`src/rtl/r5fp_stimgen_pkg.sv`:
```
// Shared types and constants for the FP multiplier stimulus generator.
// Special-value table encodings are derived from the operand format.
package r5fp_stimgen_pkg;

  typedef enum logic {
    IDLE,
    RUN
  } state_e;

  typedef enum logic [2:0] {
    SP_PZERO,
    SP_NZERO,
    SP_PINF,
    SP_NINF,
    SP_QNAN,
    SP_MINSUB,
    SP_MAXNORM,
    SP_ONE
  } spec_e;

  localparam logic [31:0] LFSR_MASK = 32'h80200003;
  localparam logic [2:0]  RND_MAX   = 3'd4;

  function automatic logic [31:0] special_val(
    input spec_e cls,
    input int    expW,
    input int    sigW
  );
    logic [31:0] expOnes;
    logic [31:0] sgn;
    logic [31:0] expField;
    logic [31:0] v;
    expOnes  = ~(32'hFFFF_FFFF << expW);
    sgn      = 32'd1 << (expW + sigW);
    expField = expOnes << sigW;
    v        = '0;
    unique case (cls)
      SP_PZERO:   v = '0;
      SP_NZERO:   v = sgn;
      SP_PINF:    v = expField;
      SP_NINF:    v = sgn | expField;
      SP_QNAN:    v = expField | (32'd1 << (sigW - 1));
      SP_MINSUB:  v = 32'd1;
      SP_MAXNORM: v = ((expOnes - 32'd1) << sigW)
                    | ((32'd1 << sigW) - 32'd1);
      SP_ONE:     v = (expOnes >> 1) << sigW;
      default:    v = '0;
    endcase
    return v;
  endfunction

endpackage

```
`src/rtl/r5fp_stimgen_lfsr.sv`:
```
// 32-bit Galois LFSR with synchronous seed load and step enable.
// Cleared to zero in reset so the generator outputs read zero.
module r5fp_lfsr32
  import r5fp_stimgen_pkg::*;
(
  input  logic        clk,
  input  logic        reset,
  input  logic        load,
  input  logic [31:0] seedVal,
  input  logic        step,
  output logic [31:0] value
);

  logic [31:0] nxt;

  assign nxt = {1'b0, value[31:1]}
             ^ (value[0] ? LFSR_MASK : 32'd0);

  always_ff @(posedge clk) begin
    if (!reset) begin
      value <= '0;
    end else if (load) begin
      value <= seedVal;
    end else if (step) begin
      value <= nxt;
    end
  end

endmodule

```
`src/rtl/r5fp_mul_stimgen.sv`:
```
// Operand stream generator for the FP multiplier self-test.
// Define R5FP_STIMGEN_SPECIAL_EN to inject special values into operand a.
module r5fp_mul_stimgen
  import r5fp_stimgen_pkg::*;
#(
  parameter int EXP_W          = 8,
  parameter int SIG_W          = 23,
  parameter int SPECIAL_PERIOD = 4
) (
  input  logic                   clk,
  input  logic                   reset,
  input  logic                   start,
  input  logic [31:0]            seed,
  input  logic [15:0]            num_vec,
  input  logic                   rnd_sweep,
  input  logic [2:0]             rnd_first,
  output logic                   out_valid,
  input  logic                   out_ready,
  output logic [EXP_W+SIG_W:0]   out_a,
  output logic [EXP_W+SIG_W:0]   out_b,
  output logic [2:0]             out_rnd,
  output logic [15:0]            out_idx,
  output logic                   busy,
  output logic                   done
);

  localparam int W = EXP_W + SIG_W + 1;

  if (W > 32) begin : gWidthErr
    $error("r5fp_mul_stimgen: EXP_W+SIG_W+1 exceeds 32");
  end
  if (SPECIAL_PERIOD < 2) begin : gPeriodErr
    $error("r5fp_mul_stimgen: SPECIAL_PERIOD below 2");
  end

  state_e      state;
  logic [15:0] idx;
  logic [15:0] numVecQ;
  logic [2:0]  rnd;
  logic        sweepQ;
  logic        validQ;

  logic [31:0] lfsrA;
  logic [31:0] lfsrB;
  logic [31:0] seedA;
  logic [31:0] seedB;
  logic        load;
  logic        hs;
  logic        lastVec;
  logic [2:0]  rndNext;
  logic        unusedBits;

  // An all-zero LFSR would lock up, so both seeds avoid it.
  assign seedA = (seed == 32'd0) ? 32'd1 : seed;
  assign seedB = (~seed == 32'd0) ? 32'd1 : ~seed;

  assign load = (state == IDLE) && start
             && (num_vec != 16'd0);
  assign hs      = validQ & out_ready;
  assign lastVec = (idx == numVecQ - 16'd1);
  assign rndNext = !sweepQ ? rnd
                 : (rnd == RND_MAX) ? 3'd0
                 : rnd + 3'd1;

  r5fp_lfsr32 uLfsrA (
    .clk     (clk),
    .reset   (reset),
    .load    (load),
    .seedVal (seedA),
    .step    (hs),
    .value   (lfsrA)
  );

  r5fp_lfsr32 uLfsrB (
    .clk     (clk),
    .reset   (reset),
    .load    (load),
    .seedVal (seedB),
    .step    (hs),
    .value   (lfsrB)
  );

  always_ff @(posedge clk) begin
    if (!reset) begin
      state   <= IDLE;
      idx     <= '0;
      numVecQ <= '0;
      rnd     <= '0;
      sweepQ  <= 1'b0;
      validQ  <= 1'b0;
      busy    <= 1'b0;
      done    <= 1'b0;
    end else begin
      done <= 1'b0;
      unique case (state)
        IDLE: begin
          if (start) begin
            if (num_vec != 16'd0) begin
              state   <= RUN;
              idx     <= '0;
              numVecQ <= num_vec;
              rnd     <= rnd_first;
              sweepQ  <= rnd_sweep;
              validQ  <= 1'b1;
              busy    <= 1'b1;
            end else begin
              done <= 1'b1;
            end
          end
        end
        RUN: begin
          if (hs) begin
            idx <= idx + 16'd1;
            rnd <= rndNext;
            if (lastVec) begin
              state  <= IDLE;
              validQ <= 1'b0;
              busy   <= 1'b0;
              done   <= 1'b1;
            end
          end
        end
        default: state <= IDLE;
      endcase
    end
  end

  assign out_valid = validQ;
  assign out_idx   = idx;
  assign out_rnd   = rnd;
  assign out_b     = lfsrB[W-1:0];

`ifdef R5FP_STIMGEN_SPECIAL_EN
  localparam logic [15:0] SP_PER = 16'(SPECIAL_PERIOD);

  logic [2:0]  specPtr;
  logic        specHit;
  logic [31:0] specWord;

  assign specHit  = (idx % SP_PER) == (SP_PER - 16'd1);
  assign specWord = special_val(spec_e'(specPtr),
                                EXP_W, SIG_W);
  assign out_a    = specHit ? specWord[W-1:0]
                            : lfsrA[W-1:0];

  always_ff @(posedge clk) begin
    if (!reset) begin
      specPtr <= '0;
    end else if (load) begin
      specPtr <= '0;
    end else if (hs && specHit) begin
      specPtr <= specPtr + 3'd1;
    end
  end

  assign unusedBits = ^{lfsrA, lfsrB, specWord};
`else
  assign out_a      = lfsrA[W-1:0];
  assign unusedBits = ^{lfsrA, lfsrB};
`endif

endmodule
```
`config.mk`:
```
export PLATFORM = ihp-sg13g2
export DESIGN_NAME = r5fp_mul_stimgen
export DESIGN_NICKNAME = d
export VERILOG_FILES = /design/src/rtl/r5fp_stimgen_pkg.sv /design/src/rtl/r5fp_stimgen_lfsr.sv /design/src/rtl/r5fp_mul_stimgen.sv
export SDC_FILE = /design/constraint.sdc
export NUM_CORES = 1
export LEC_CHECK = 0
export BUFFER_PORTS_ARGS = -buffer_cell sg13g2_buf_4
export CORE_MARGIN = 18
export CORE_UTILIZATION = 55
export CTS_BUF_LIST = sg13g2_buf_8 sg13g2_buf_16
export DETAILED_ROUTE_END_ITERATION = 10
export PLACE_DENSITY = 0.79
export SETUP_SLACK_MARGIN = 0.5
export SYNTH_ARGS = -nofsm -noshare
export SYNTH_HDL_FRONTEND = slang
export SYNTH_SLANG_ARGS = --single-unit
```
`constraint.sdc`:
```
create_clock -name clk -period 2 [get_ports clk]
set_clock_uncertainty 0.05 [all_clocks]
set_input_delay 0.4 -clock clk [delete_from_list [all_inputs] [get_ports clk]]
set_output_delay 0.4 -clock clk [all_outputs]
set_load 0.05 [all_outputs]
```
==> results by group, run 1 <==
Outcome
  – Outcome: finished, violations left
  – Failing checks: fanout limit

STA
  – Rel. slew slack: 87.3%
  – Minimum clock period: 1.64 ns
  – Fin Setup TNS: 0 ns
  – Worst Max-Slew Pin Slew: 0.319 ns
  – Final setup vio count: 0
  – Final Cycle Share: 81.8%
  – Final Hold Vio Count: 0
  – Maximum clock rate: 0.611 GHz
  – Final max-slew violation count: 0
  – Worst setup margin: 0.364 ns
  – RSZ-0062 raised after global routing: yes
  – Max-fanout violation count: 1

GRT
  – First-pass GRT wire length: 38600 um
  – All-Layer GR Usage: 11.1%
  – Initial antenna violation count: 0
  – Number of global-route vias before repair: 5574
  – Largest net degree at the start of global routing: 17
  – Gr ovfl total: 0

Yosys
  – Syn Inst Count: 642
  – Synth cell count leaders: dfrbpq_1 (103), nor2_1 (93), a21oi_1 (60), nand2_1 (57), buf_1 (40)
  – Synth Register Bits: 103
  – Syn_area_per_cell: 16.2 um^2
  – Main synth FF type: dfrbpq_1
  – Synthesis Warnings: 1
  – Unique masters post-synth: 34
  – Seq/Total Area, Yosys: 48.5%
  – Synth top area cells: dfrbpq_1 (49%), nor2_1 (6.5%), mux2_1 (5.4%), a21oi_1 (5.2%), a221oi_1 (4.6%)
  – Most frequent cell after synthesis: dfrbpq_1
  – Dominant cell type by area after synthesis: dfrbpq_1
  – Synth top area share: 48.5%
  – Post-Syn Area: 10400 um^2

Floorplan
  – I/O pin count: 142
  – Row count: 36
  – Die height: 174 um
  – # Taps: 0
  – Die X: 174 um
  – Initial Utilization: 55.7%
  – Die area: 30100 um^2
  – Core Box Area: 18700 um^2

Critical path
  – Crit path depth: 9
  – CP required: 2.12 ns
  – R2r setup slk: 0.36 ns
  – Crit path DAT: 1.76 ns
  – CP top delay family: simple AND/OR/NAND/NOR gates
  – CP bufs+invs: 3
  – Reg2reg end: out_valid
  – Crit path max fanout: 6
  – Worst path max stage delay: 0.25 ns
  – Crit Path Category: flop to flop
  – Startpoint Class: flop
  – Critical path cell sequence: nor4_2 -> buf_4 -> buf_1 -> nand2_2 -> mux2_1 -> a221oi_1 -> and4_2 -> buf_1 -> a21oi_2
  – Slowest CP cell: and4_2
  – Crit Reg-Reg Startpoint: numVecQ[2]
  – CP most frequent cell: buf_1
  – Reg2Reg Depth: 9
  – Crit end category: flop

Drt
  – Vias per Instance: 5.93
  – Routed wire length: 25400 um
  – Initial DRT Pass Iterations: 5
  – Routed length on Metal2: 13600 um
  – Metal3 routed WL: 10600 um
  – Vias post-DR: 5624
  – WL/cell: 26.8 um
  – DR iter-0 viols: 458
  – WL Metal4: 1170 um
  – Highest metal used: Metal5
  – Post-route ant nets: 0
  – Residual DRC: 0

Clock network
  – H-tree Lvls: 4
  – Reg clk slew, reported paths: 0.03 ns
  – CTS tree: done
  – Clock root buffer: buf_8
  – CTS Hold Buffers Added: 0
  – Later-pin clock latency in the skew report: 0.30 ns
  – Cts bufs inserted: 17
  – Max Buffers Root-to-Sink: 2
  – Clock tree sinks: 103

Cells and area
  – Antenna cell count: 0
  – Final core occ: 77.7%
  – Layout area overhead: 39.6%
  – Filler instances: 771
  – Fraction of layout cells with a size suffix above 1: 22.6%
  – Design area: 14500 um^2
  – Final net count: 998

Power and ir drop
  – Seq pwr share: 53.3%
  – Internal power: 4510 uW
  – Switch Pwr: 1170 uW
  – PwrDens: 391 nW/um^2
  – Sw Ratio: 20.6%
  – Combinational Power Share: 14.7%
  – Clock power share: 32.0%
  – Peak supply drop: 7.21 mV
  – P_leak: 0.376 uW

Place
  – HPWL Detailed: 19900 um
  – Setup WS pre-CTS: 0.0166 ns
  – Port Buffer Count: 141
  – Placed Area: 13300 um^2
  – Routability Congestion: 0.551

Min path
  – Hold path endpoint: numVecQ[9]
  – HP Class: primary input to flop
  – Hold-critical path depth: 3
  – Min-delay src: num_vec[9]

Job
  – Max cap viols: 0
[how the worst max path moves through the flow]
stage | startpoint | to | slack, ns
after detailed placement | num_vec[0] | uLfsrB.value[12] | 0.02
after floorplan | num_vec[10] | uLfsrB.value[10] | 0.51
after global routing | numVecQ[2] | out_valid | 0.33
final | numVecQ[2] | out_valid | 0.36
after global placement | num_vec[0] | uLfsrA.value[16] | 0.20
after CTS | state | uLfsrB.value[14] | 0.49
[layout make-up]
cell class | count | area [um^2] | share of cell area [%]
clock buffers | 17 | 749 | 5.16
multi-input cells | 476 | 4940 | 34.0
inverters | 9 | 50.8 | 0.350
clock inverters | 9 | 49.0 | 0.337
tie cells | 103 | 748 | 5.15
flip-flops and latches | 103 | 5060 | 34.8
repair buffers | 232 | 2930 | 20.2
[through the flow]
step	total power, uW	hold WS, ns	instances
finish	5680	0.223	949
global route	5850	0.203	949
CTS	5660	0.199	936
detailed placement	3820	0.258	903
global placement	3800	0.251	902
floorplan	3500	0.236	744
[logic make-up (layout without fill, tap and decap cells)]
kind of cell / after synthesis / after routing / synth area share [%]
flip-flops: 103 / 103 / 48.5
XOR/XNOR: 33 / 33 / 4.60
other: 1 / 103 / 0.0698
buffers and inverters: 62 / 267 / 4.66
multiplexers: 31 / 31 / 5.41
AND/OR/NAND/NOR: 298 / 298 / 24.9
AO/OA/AOI/OAI: 114 / 114 / 11.9
[power by group through the flow]
stage          combinational, uW  clock [uW]  sequential, uW
6_report                     837        1820            3030
5_1_grt                      899        1920            3040
4_1_cts                      793        1840            3020
3_5_place_dp                 777           0            3050
3_3_place_gp                 758           0            3040
2_1_floorplan                328           0            3180
[flip-flops by register name, summed over array words and instances, names as in the netlist, 3 cells and up]
register / count
uLfsrA.value: 32
uLfsrB.value: 32
numVecQ: 16
out_idx: 16
out_rnd: 3
[layer usage]
layer,up-vias,GRT usage [%]
Metal1,2847,-
Metal2,2572,29.8
Metal3,203,16.2
Metal4,2,0.284
Metal5,-,0
[worst register-to-register path, delay by kind of cell, from the launching register on]
| kind | cells | stage delay, ns |
|---|---|---|
| simple gates | 3 | 0.48 |
| compound gates | 2 | 0.24 |
| mux | 1 | 0.14 |
| flops | 1 | 0.22 |
| buf+inv | 3 | 0.37 |
[placed cells by master, fill, tap and decap left out, types with 12 or more instances in the layout]
master	instances
buf_4	145
tiehi	103
dfrbpq_1	97
nor2_1	93
buf_1	61
a21oi_1	57
nand2_1	54
nor3_1	36
and2_1	34
a221oi_1	33
mux2_1	31
nand4_1	19
buf_2	19
buf_16	18
xor2_1	17
inv_1	17
xnor2_1	16
nor4_1	13
nand3_1	12
o21ai_1	12
[repair_timing]
item                                    4_1_cts  5_1_grt
endpoints found under the setup margin       85       76
setup buffers                                 7       13
pin swaps                                     7       21
cloned                                        0        0
resized for setup                             8       40
Power figures use the tool's default switching activity.
==> run 2: changes to the inputs <==
CORE_UTILIZATION = 50   (was 55)
PLACE_DENSITY = 0.75   (was 0.79)
clock period = 1.5 ns   (was 2 ns; I/O delays follow)
==> run 2 against run 1 <==
Effect of this change:
- the flow still finishes with violations (fanout limit)
- sequential cell count unchanged
- wire length rose by 22%
- first-iteration DRC count increased by 28%
- register-to-register slack worse by 0.30 ns
- critical endpoint is now state
==> results by group, run 2 (synthesis results as in run 1) <==
Critical path
  – Critical path cell sequence: nor4_2 -> buf_2 -> nand3_1 -> buf_1 -> nand4_1 -> nand4_1 -> and4_2 -> o21ai_1 -> and2_1
  – Crit path max fanout: 6 (unchanged)
  – Startpoint Class: flop
  – Slowest CP cell: dfrbpq_2
  – Worst path max stage delay: 0.19 ns (-0.06 ns)
  – Crit Path Category: flop to flop
  – Crit path DAT: 1.57 ns (-0.19 ns)
  – CP most frequent cell: nand4_1
  – Crit end category: flop
  – CP required: 1.63 ns (-0.49 ns)

GRT
  – All-Layer GR Usage: 10.9% (-0.19 points)
  – Largest net degree at the start of global routing: 17 (unchanged)
  – Initial antenna violation count: 0 (unchanged)
  – Number of global-route vias before repair: 5957 (+6.9%)
  – Gr ovfl total: 0 (unchanged)
  – First-pass GRT wire length: 41500 um (+7.4%)

Cells and area
  – Antenna cell count: 0 (unchanged)
  – Biggest regs: uLfsrA.value x32, uLfsrB.value x32
  – Most frequent cells in the layout: buf_8 (126), tiehi (103), dfrbpq_2 (89)
  – Reg area: 5210 um^2 (+3.0%)
  – Final core occ: 90.7% (+13 points)
  – Multi-input logic area: 5720 um^2 (+16%)
  – Design area: 18300 um^2 (+26%)
  – Fraction of layout cells with a size suffix above 1: 50.1% (+28 points)
  – Filler instances: 481 (-38%)
  – Layout area overhead: 75.7%
  – Final net count: 1079 (+8.1%)
  – Commonest non-fill, non-tap cell in the layout: buf_8

STA
  – Max-fanout violation count: 1 (unchanged)
  – RSZ-0062 raised after global routing: yes
  – Worst Max-Slew Pin Slew: 0.302 ns (-0.0169 ns)
  – Rel. slew slack: 88.0% (+0.67 points)
  – Final Cycle Share: 95.7% (+14 points)
  – Hold_ws: 0.134 ns (-0.0896 ns)
  – Final setup vio count: 0 (unchanged)
  – Maximum clock rate: 0.697 GHz (+14%)
  – Minimum clock period: 1.44 ns (-0.201 ns)
  – Final max-slew violation count: 0 (unchanged)
  – Final Hold Vio Count: 0 (unchanged)
  – Worst setup margin: 0.0649 ns (-0.299 ns)

Clock network
  – Reg clk slew, reported paths: 0.03 ns (about the same)
  – CTS tree: done
  – Cts bufs inserted: 17 (unchanged)
  – Max Buffers Root-to-Sink: 2 (unchanged)
  – CTS Hold Buffers Added: 0 (unchanged)
  – Clock root buffer: buf_8
  – H-tree Lvls: 4 (unchanged)
  – Clock tree sinks: 103 (unchanged)
  – Later-pin clock latency in the skew report: 0.30 ns (about the same)

Drt
  – Vias post-DR: 6379 (+13%)
  – DR iter-0 viols: 586 (+28%)
  – Post-route ant nets: 0 (unchanged)
  – Residual DRC: 0 (unchanged)
  – WL/cell: 30.0 um (+12%)
  – Routed wire length: 31100 um (+22%)
  – Vias per Instance: 6.16 (+3.9%)
  – Initial DRT Pass Iterations: 4 (-1)

Place
  – Routability Congestion: 0.531 (-3.6%)
  – Placed Area: 14200 um^2 (+6.5%)
  – Setup WS pre-CTS: -0.0683 ns (-0.0849 ns)
  – HPWL Detailed: 19700 um (-1.3%)
  – Port Buffer Count: 141 (unchanged)

Floorplan
  – # Taps: 0 (unchanged)
  – Initial Utilization: 51.7% (-4.0 points)
  – Die X: 180 um (+3.9%)
  – Die height: 180 um (+3.9%)
  – Core Box Area: 20100 um^2 (+7.8%)
  – I/O pin count: 142 (unchanged)
  – Row count: 37 (+2.8%)
  – Die area: 32500 um^2 (+7.9%)

Power and ir drop
  – P_leak: 0.369 uW (-1.8%)
  – Design Power: 8190 uW (+44%)
  – PwrDens: 448 nW/um^2 (+15%)
  – Peak supply drop: 8.85 mV (+23%)

Outcome
  – Failing checks: fanout limit
  – Outcome: finished, violations left

Job
  – Max cap viols: 0 (unchanged)

Min path
  – HP Class: primary input to flop
run 2: metal layers:
layer   vias to the layer above  GRT usage [%]  share of wire, %  wire, um
Metal1                     3024              -                 -         -
Metal3                      291           15.9                38     11900
Metal4                        2          0.355               6.2      1920
Metal5                        -              0             0.029         9
Metal2                     3062           29.2                55     17200
run 2: critical path, delay by kind of cell (launching register included):
kind	cells	cell delay, ns
flops	1	0.19
buf+inv	2	0.24
compound gates	1	0.10
simple gates	6	0.73
run 2: what timing repair did:
item                       in CTS  in global routing
pin swaps                      53                 88
setup endpoints to repair     174                164
cloned                          0                  0
gates resized for setup       231                156
setup buffers                  38                 40
run 2: final timing paths:
path / from / end / slack [ns] / cells past startpoint
max reg2reg: numVecQ[2] / state / 0.06 / 9
min: seed[0] / uLfsrB.value[0] / 0.13 / 2
max: numVecQ[2] / state / 0.06 / 9
min reg2reg: numVecQ[13] / numVecQ[13] / 0.29 / 2
run 2: power breakdown:
group          internal (uW)  switching, uW  total, uW
Clock                   1630            877       2500
Combinational            818            787       1600
Sequential              3960            122       4080
Total                   6410           1790       8190
run 2: area by class of cell:
cell class | instances | area share, %
clock inverters | 15 | 0.447
tie cells | 103 | 4.09
multi-input cells | 476 | 31.3
clock buffers | 17 | 4.10
inverters | 9 | 0.278
flip-flops and latches | 103 | 28.5
repair buffers | 313 | 31.3
run 2: per-stage QoR:
step | instances | setup TNS [ns]
5_1_grt | 1036 | -0.0378
3_5_place_dp | 926 | -0.866
6_report | 1036 | 0
2_1_floorplan | 744 | 0
3_3_place_gp | 926 | -2.45
4_1_cts | 996 | 0
==> run 3: changes to the inputs <==
CORE_ASPECT_RATIO = 0.9   (was default)
clock period = 1.2 ns   (was 1.5 ns; I/O delays follow)
==> run 3 against run 2 <==
Effect of this change:
- synthesized cell count unchanged
- the flow now stops in global routing
- area after synthesis unchanged
==> results by group, run 3 <==
Floorplan
  – Die height: 173 um (-4.1%)
  – Die X: 188 um (+4.3%)
  – Row count: 35 (-5.4%)
  – Initial Utilization: 51.8% (+0.19 points)
  – I/O pin count: 142 (unchanged)

Clock network
  – Max Buffers Root-to-Sink: 2 (unchanged)
  – Clock tree sinks: 103 (unchanged)
  – Clock root buffer: buf_8
  – CTS Hold Buffers Added: 0 (unchanged)
  – H-tree Lvls: 4 (unchanged)
  – Cts bufs inserted: 17 (unchanged)

Yosys
  – Main synth FF type: dfrbpq_1
  – Synth top area cells: dfrbpq_1 (49%), nor2_1 (6.5%), mux2_1 (5.4%), a21oi_1 (5.2%), a221oi_1 (4.6%)
  – Post-synthesis simple-gate area fraction: 24.9% (unchanged)
  – Most frequent cell after synthesis: dfrbpq_1
  – Dominant cell type by area after synthesis: dfrbpq_1
  – Syn_area_per_cell: 16.2 um^2 (unchanged)
  – Synthesis Warnings: 1 (unchanged)
  – Syn Inst Count: 642 (unchanged)
  – Largest family of logic cells by synthesized area: simple AND/OR/NAND/NOR gates
  – Post-Syn Area: 10400 um^2 (unchanged)
  – Compound-Gate Fraction of Synth Area: 11.9% (unchanged)
  – Post-synthesis mux area share: 5.41% (unchanged)
  – Synth Register Bits: 103 (unchanged)
  – Unique masters post-synth: 34 (unchanged)
  – Synth cell count leaders: dfrbpq_1 (103), nor2_1 (93), a21oi_1 (60), nand2_1 (57), buf_1 (40)
  – Seq/Total Area, Yosys: 48.5% (unchanged)
  – XOR/XNOR Fraction of Synth Area: 4.60% (unchanged)
  – Synth top area share: 48.5% (unchanged)

GRT
  – Largest net degree at the start of global routing: 17

Place
  – HPWL Detailed: 21000 um (+7.0%)
  – Routability Congestion: 0.553 (+4.1%)
  – Placed Area: 14700 um^2 (+3.4%)
  – Setup WS pre-CTS: -0.258 ns (-0.190 ns)
  – Port Buffer Count: 141 (unchanged)

Outcome
  – Outcome: did not finish
  – Err: [ERROR DPL-0038] Utilization greater than 100%, impossible to legalize
  – Halt Stage: global routing

STA
  – WEP type: register data pin
  – GR repair worst EP: done$_SDFF_PN0_/D
==> run 3: cell counts after synthesis <==
No cell type changed its count.
==> run 3: stage by stage <==
stage	TNS, ns	utilization [%]	instances
2_1_floorplan	-0.958	-	744
3_3_place_gp	-12.33	73.1	983
3_5_place_dp	-18.10	73.1	983
4_1_cts	-0.988	92.8	1123
==> run 3: cell families after synthesis <==
group           after synthesis
other cells                   1
buf+inv                      62
xor+xnor                     33
mux                          31
flops                       103
compound gates              114
simple gates                298
==> run 3: timing repair <==
item / 4_1_cts
resized for setup: 337
pin swaps: 82
endpoints found under the setup margin: 189
setup buffers: 108
==> run 4: changes to the inputs <==
CORE_ASPECT_RATIO = default   (was 0.9)
CORE_UTILIZATION = 40   (was 50)
CTS_BUF_LIST = default   (was sg13g2_buf_8 sg13g2_buf_16)
PLACE_DENSITY = default   (was 0.75)
PLACE_DENSITY_LB_ADDON = 0.15   (was default)
SETUP_SLACK_MARGIN = default   (was 0.5)
clock period = 1.6 ns   (was 1.2 ns; I/O delays follow)
==> run 4 against run 3 <==
Effect of this change:
- the flow now finishes, with violations (fanout limit)
==> results by group, run 4 (synthesis results as in run 1) <==
Critical path
  – Crit end category: flop
  – Worst path max stage delay: 0.23 ns
  – CP bufs+invs: 1
  – Crit path DAT: 1.62 ns
  – CP top delay family: simple AND/OR/NAND/NOR gates
  – Critical path cell sequence: nor4_2 -> buf_1 -> nand3_1 -> or4_1 -> nand4_1 -> and4_2 -> nand2_2 -> a21oi_2
  – Crit Path Category: flop to flop
  – CP required: 1.73 ns
  – Startpoint Class: flop
  – Slowest CP cell: nor4_2
  – Crit path max fanout: 4

STA
  – Worst Max-Slew Pin Slew: 0.280 ns
  – Fin Setup TNS: 0 ns
  – Final setup vio count: 0
  – Minimum clock period: 1.50 ns
  – Final Cycle Share: 93.6%
  – RSZ-0062 raised after global routing: no
  – Rel. slew slack: 88.8%
  – Max-fanout violation count: 1
  – Hold_ws: 0.139 ns
  – Final Hold Vio Count: 0
  – Maximum clock rate: 0.668 GHz
  – Final max-slew violation count: 0
  – Worst setup margin: 0.102 ns

Drt
  – Post-route ant nets: 0
  – WL/cell: 26.4 um
  – Initial DRT Pass Iterations: 5
  – Vias per Instance: 5.73
  – Routed wire length: 25000 um
  – Vias post-DR: 5444
  – DR iter-0 viols: 406
  – Residual DRC: 0

Floorplan
  – I/O pin count: 142 (unchanged)
  – Initial Utilization: 40.8% (-11 points)
  – Die area: 38900 um^2
  – Core Box Area: 25500 um^2
  – Die X: 197 um (+4.9%)
  – Die height: 197 um (+14%)
  – Row count: 42 (+20%)
  – # Taps: 0

Clock network
  – Max Buffers Root-to-Sink: 2 (unchanged)
  – H-tree Lvls: 4 (unchanged)
  – CTS Hold Buffers Added: 0 (unchanged)
  – Clock tree sinks: 103 (unchanged)
  – CTS tree: done
  – Setup bufs post-CTS: 0 (-100%)
  – Clock root buffer: buf_8
  – Cts bufs inserted: 17 (unchanged)
  – Reg clk slew, reported paths: 0.03 ns
  – Later-pin clock latency in the skew report: 0.30 ns
  – Post-CTS Resized: 0 (-100%)

GRT
  – Gr ovfl total: 0
  – Largest net degree at the start of global routing: 17
  – Initial antenna violation count: 0
  – All-Layer GR Usage: 8.67%
  – Number of global-route vias before repair: 5579
  – First-pass GRT wire length: 38700 um

Cells and area
  – Final net count: 999
  – Biggest regs: uLfsrA.value x32, uLfsrB.value x32
  – Design area: 14300 um^2
  – Most frequent cells in the layout: buf_4 (145), dfrbpq_1 (103), tiehi (103)
  – Layout area overhead: 37.6%
  – Antenna cell count: 0
  – Commonest non-fill, non-tap cell in the layout: buf_4
  – Fraction of layout cells with a size suffix above 1: 19.7%

Power and ir drop
  – P_leak: 0.788 uW
  – PwrDens: 493 nW/um^2
  – Clock power share: 32.4%
  – Combinational Power Share: 14.2%
  – Sw Ratio: 20.6%
  – Seq pwr share: 53.4%
  – Switch Pwr: 1450 uW
  – Internal power: 5600 uW
  – Peak supply drop: 26.3 mV

Min path
  – HP Class: primary input to flop

Place
  – Routability Congestion: 0.540 (-2.4%)
  – Port Buffer Count: 141 (unchanged)
  – Placed Area: 13500 um^2 (-7.9%)
  – Setup WS pre-CTS: -0.132 ns (+0.126 ns)
  – HPWL Detailed: 20900 um (-0.68%)

Outcome
  – Outcome: finished, violations left
  – Failing checks: fanout limit

Job
  – Max cap viols: 0
==> run 4: worst paths after layout <==
check,depth (start not counted),end,startpoint,slack (ns)
min reg2reg,2,sweepQ,sweepQ,0.26
max,8,done,numVecQ[4],0.10
max reg2reg,8,done,numVecQ[4],0.10
min,2,state,reset,0.14
==> run 4: stage by stage <==
stage / cells / utilization [%] / power [uW]
global placement: 924 / 52.9 / 4780
global route: 950 / 56.1 / 7310
floorplan: 744 / - / 4380
CTS: 950 / 56.1 / 7120
finish: 950 / 56.1 / 7060
detailed placement: 924 / 52.9 / 4800
==> run 4: area by class of cell <==
cell class / instances / area, um^2
fillers: 1428 / 11200
repair buffers: 233 / 2800
flip-flops and latches: 103 / 5050
clock inverters: 9 / 49.0
clock buffers: 17 / 749
tie cells: 103 / 748
multi-input cells: 476 / 4870
inverters: 9 / 50.8
==> run 4: worst register-to-register path, delay by kind of cell, from the launching register on <==
family          cells  stage delay, ns
flops               1            0.18
buf+inv             1            0.16
simple gates        6            0.92
compound gates      1            0.07
==> run 4: power by group through the flow <==
stage / Sequential [uW] / Combinational (uW) / Clock (uW)
after global routing: 3780 / 1080 / 2450
after detailed placement: 3800 / 1000 / 0
after CTS: 3770 / 1000 / 2340
after global placement: 3800 / 984 / 0
after floorplan: 3970 / 409 / 0
final: 3770 / 1000 / 2290
==> run 4: metal layers <==
layer,up-vias,wire (um),part of all wire (%),GRT usage (%)
Metal1,2867,-,-,-
Metal2,2405,13400,54,22.3
Metal3,162,10900,43,13.4
Metal4,10,712,2.8,0.0114
Metal5,-,52,0.21,0
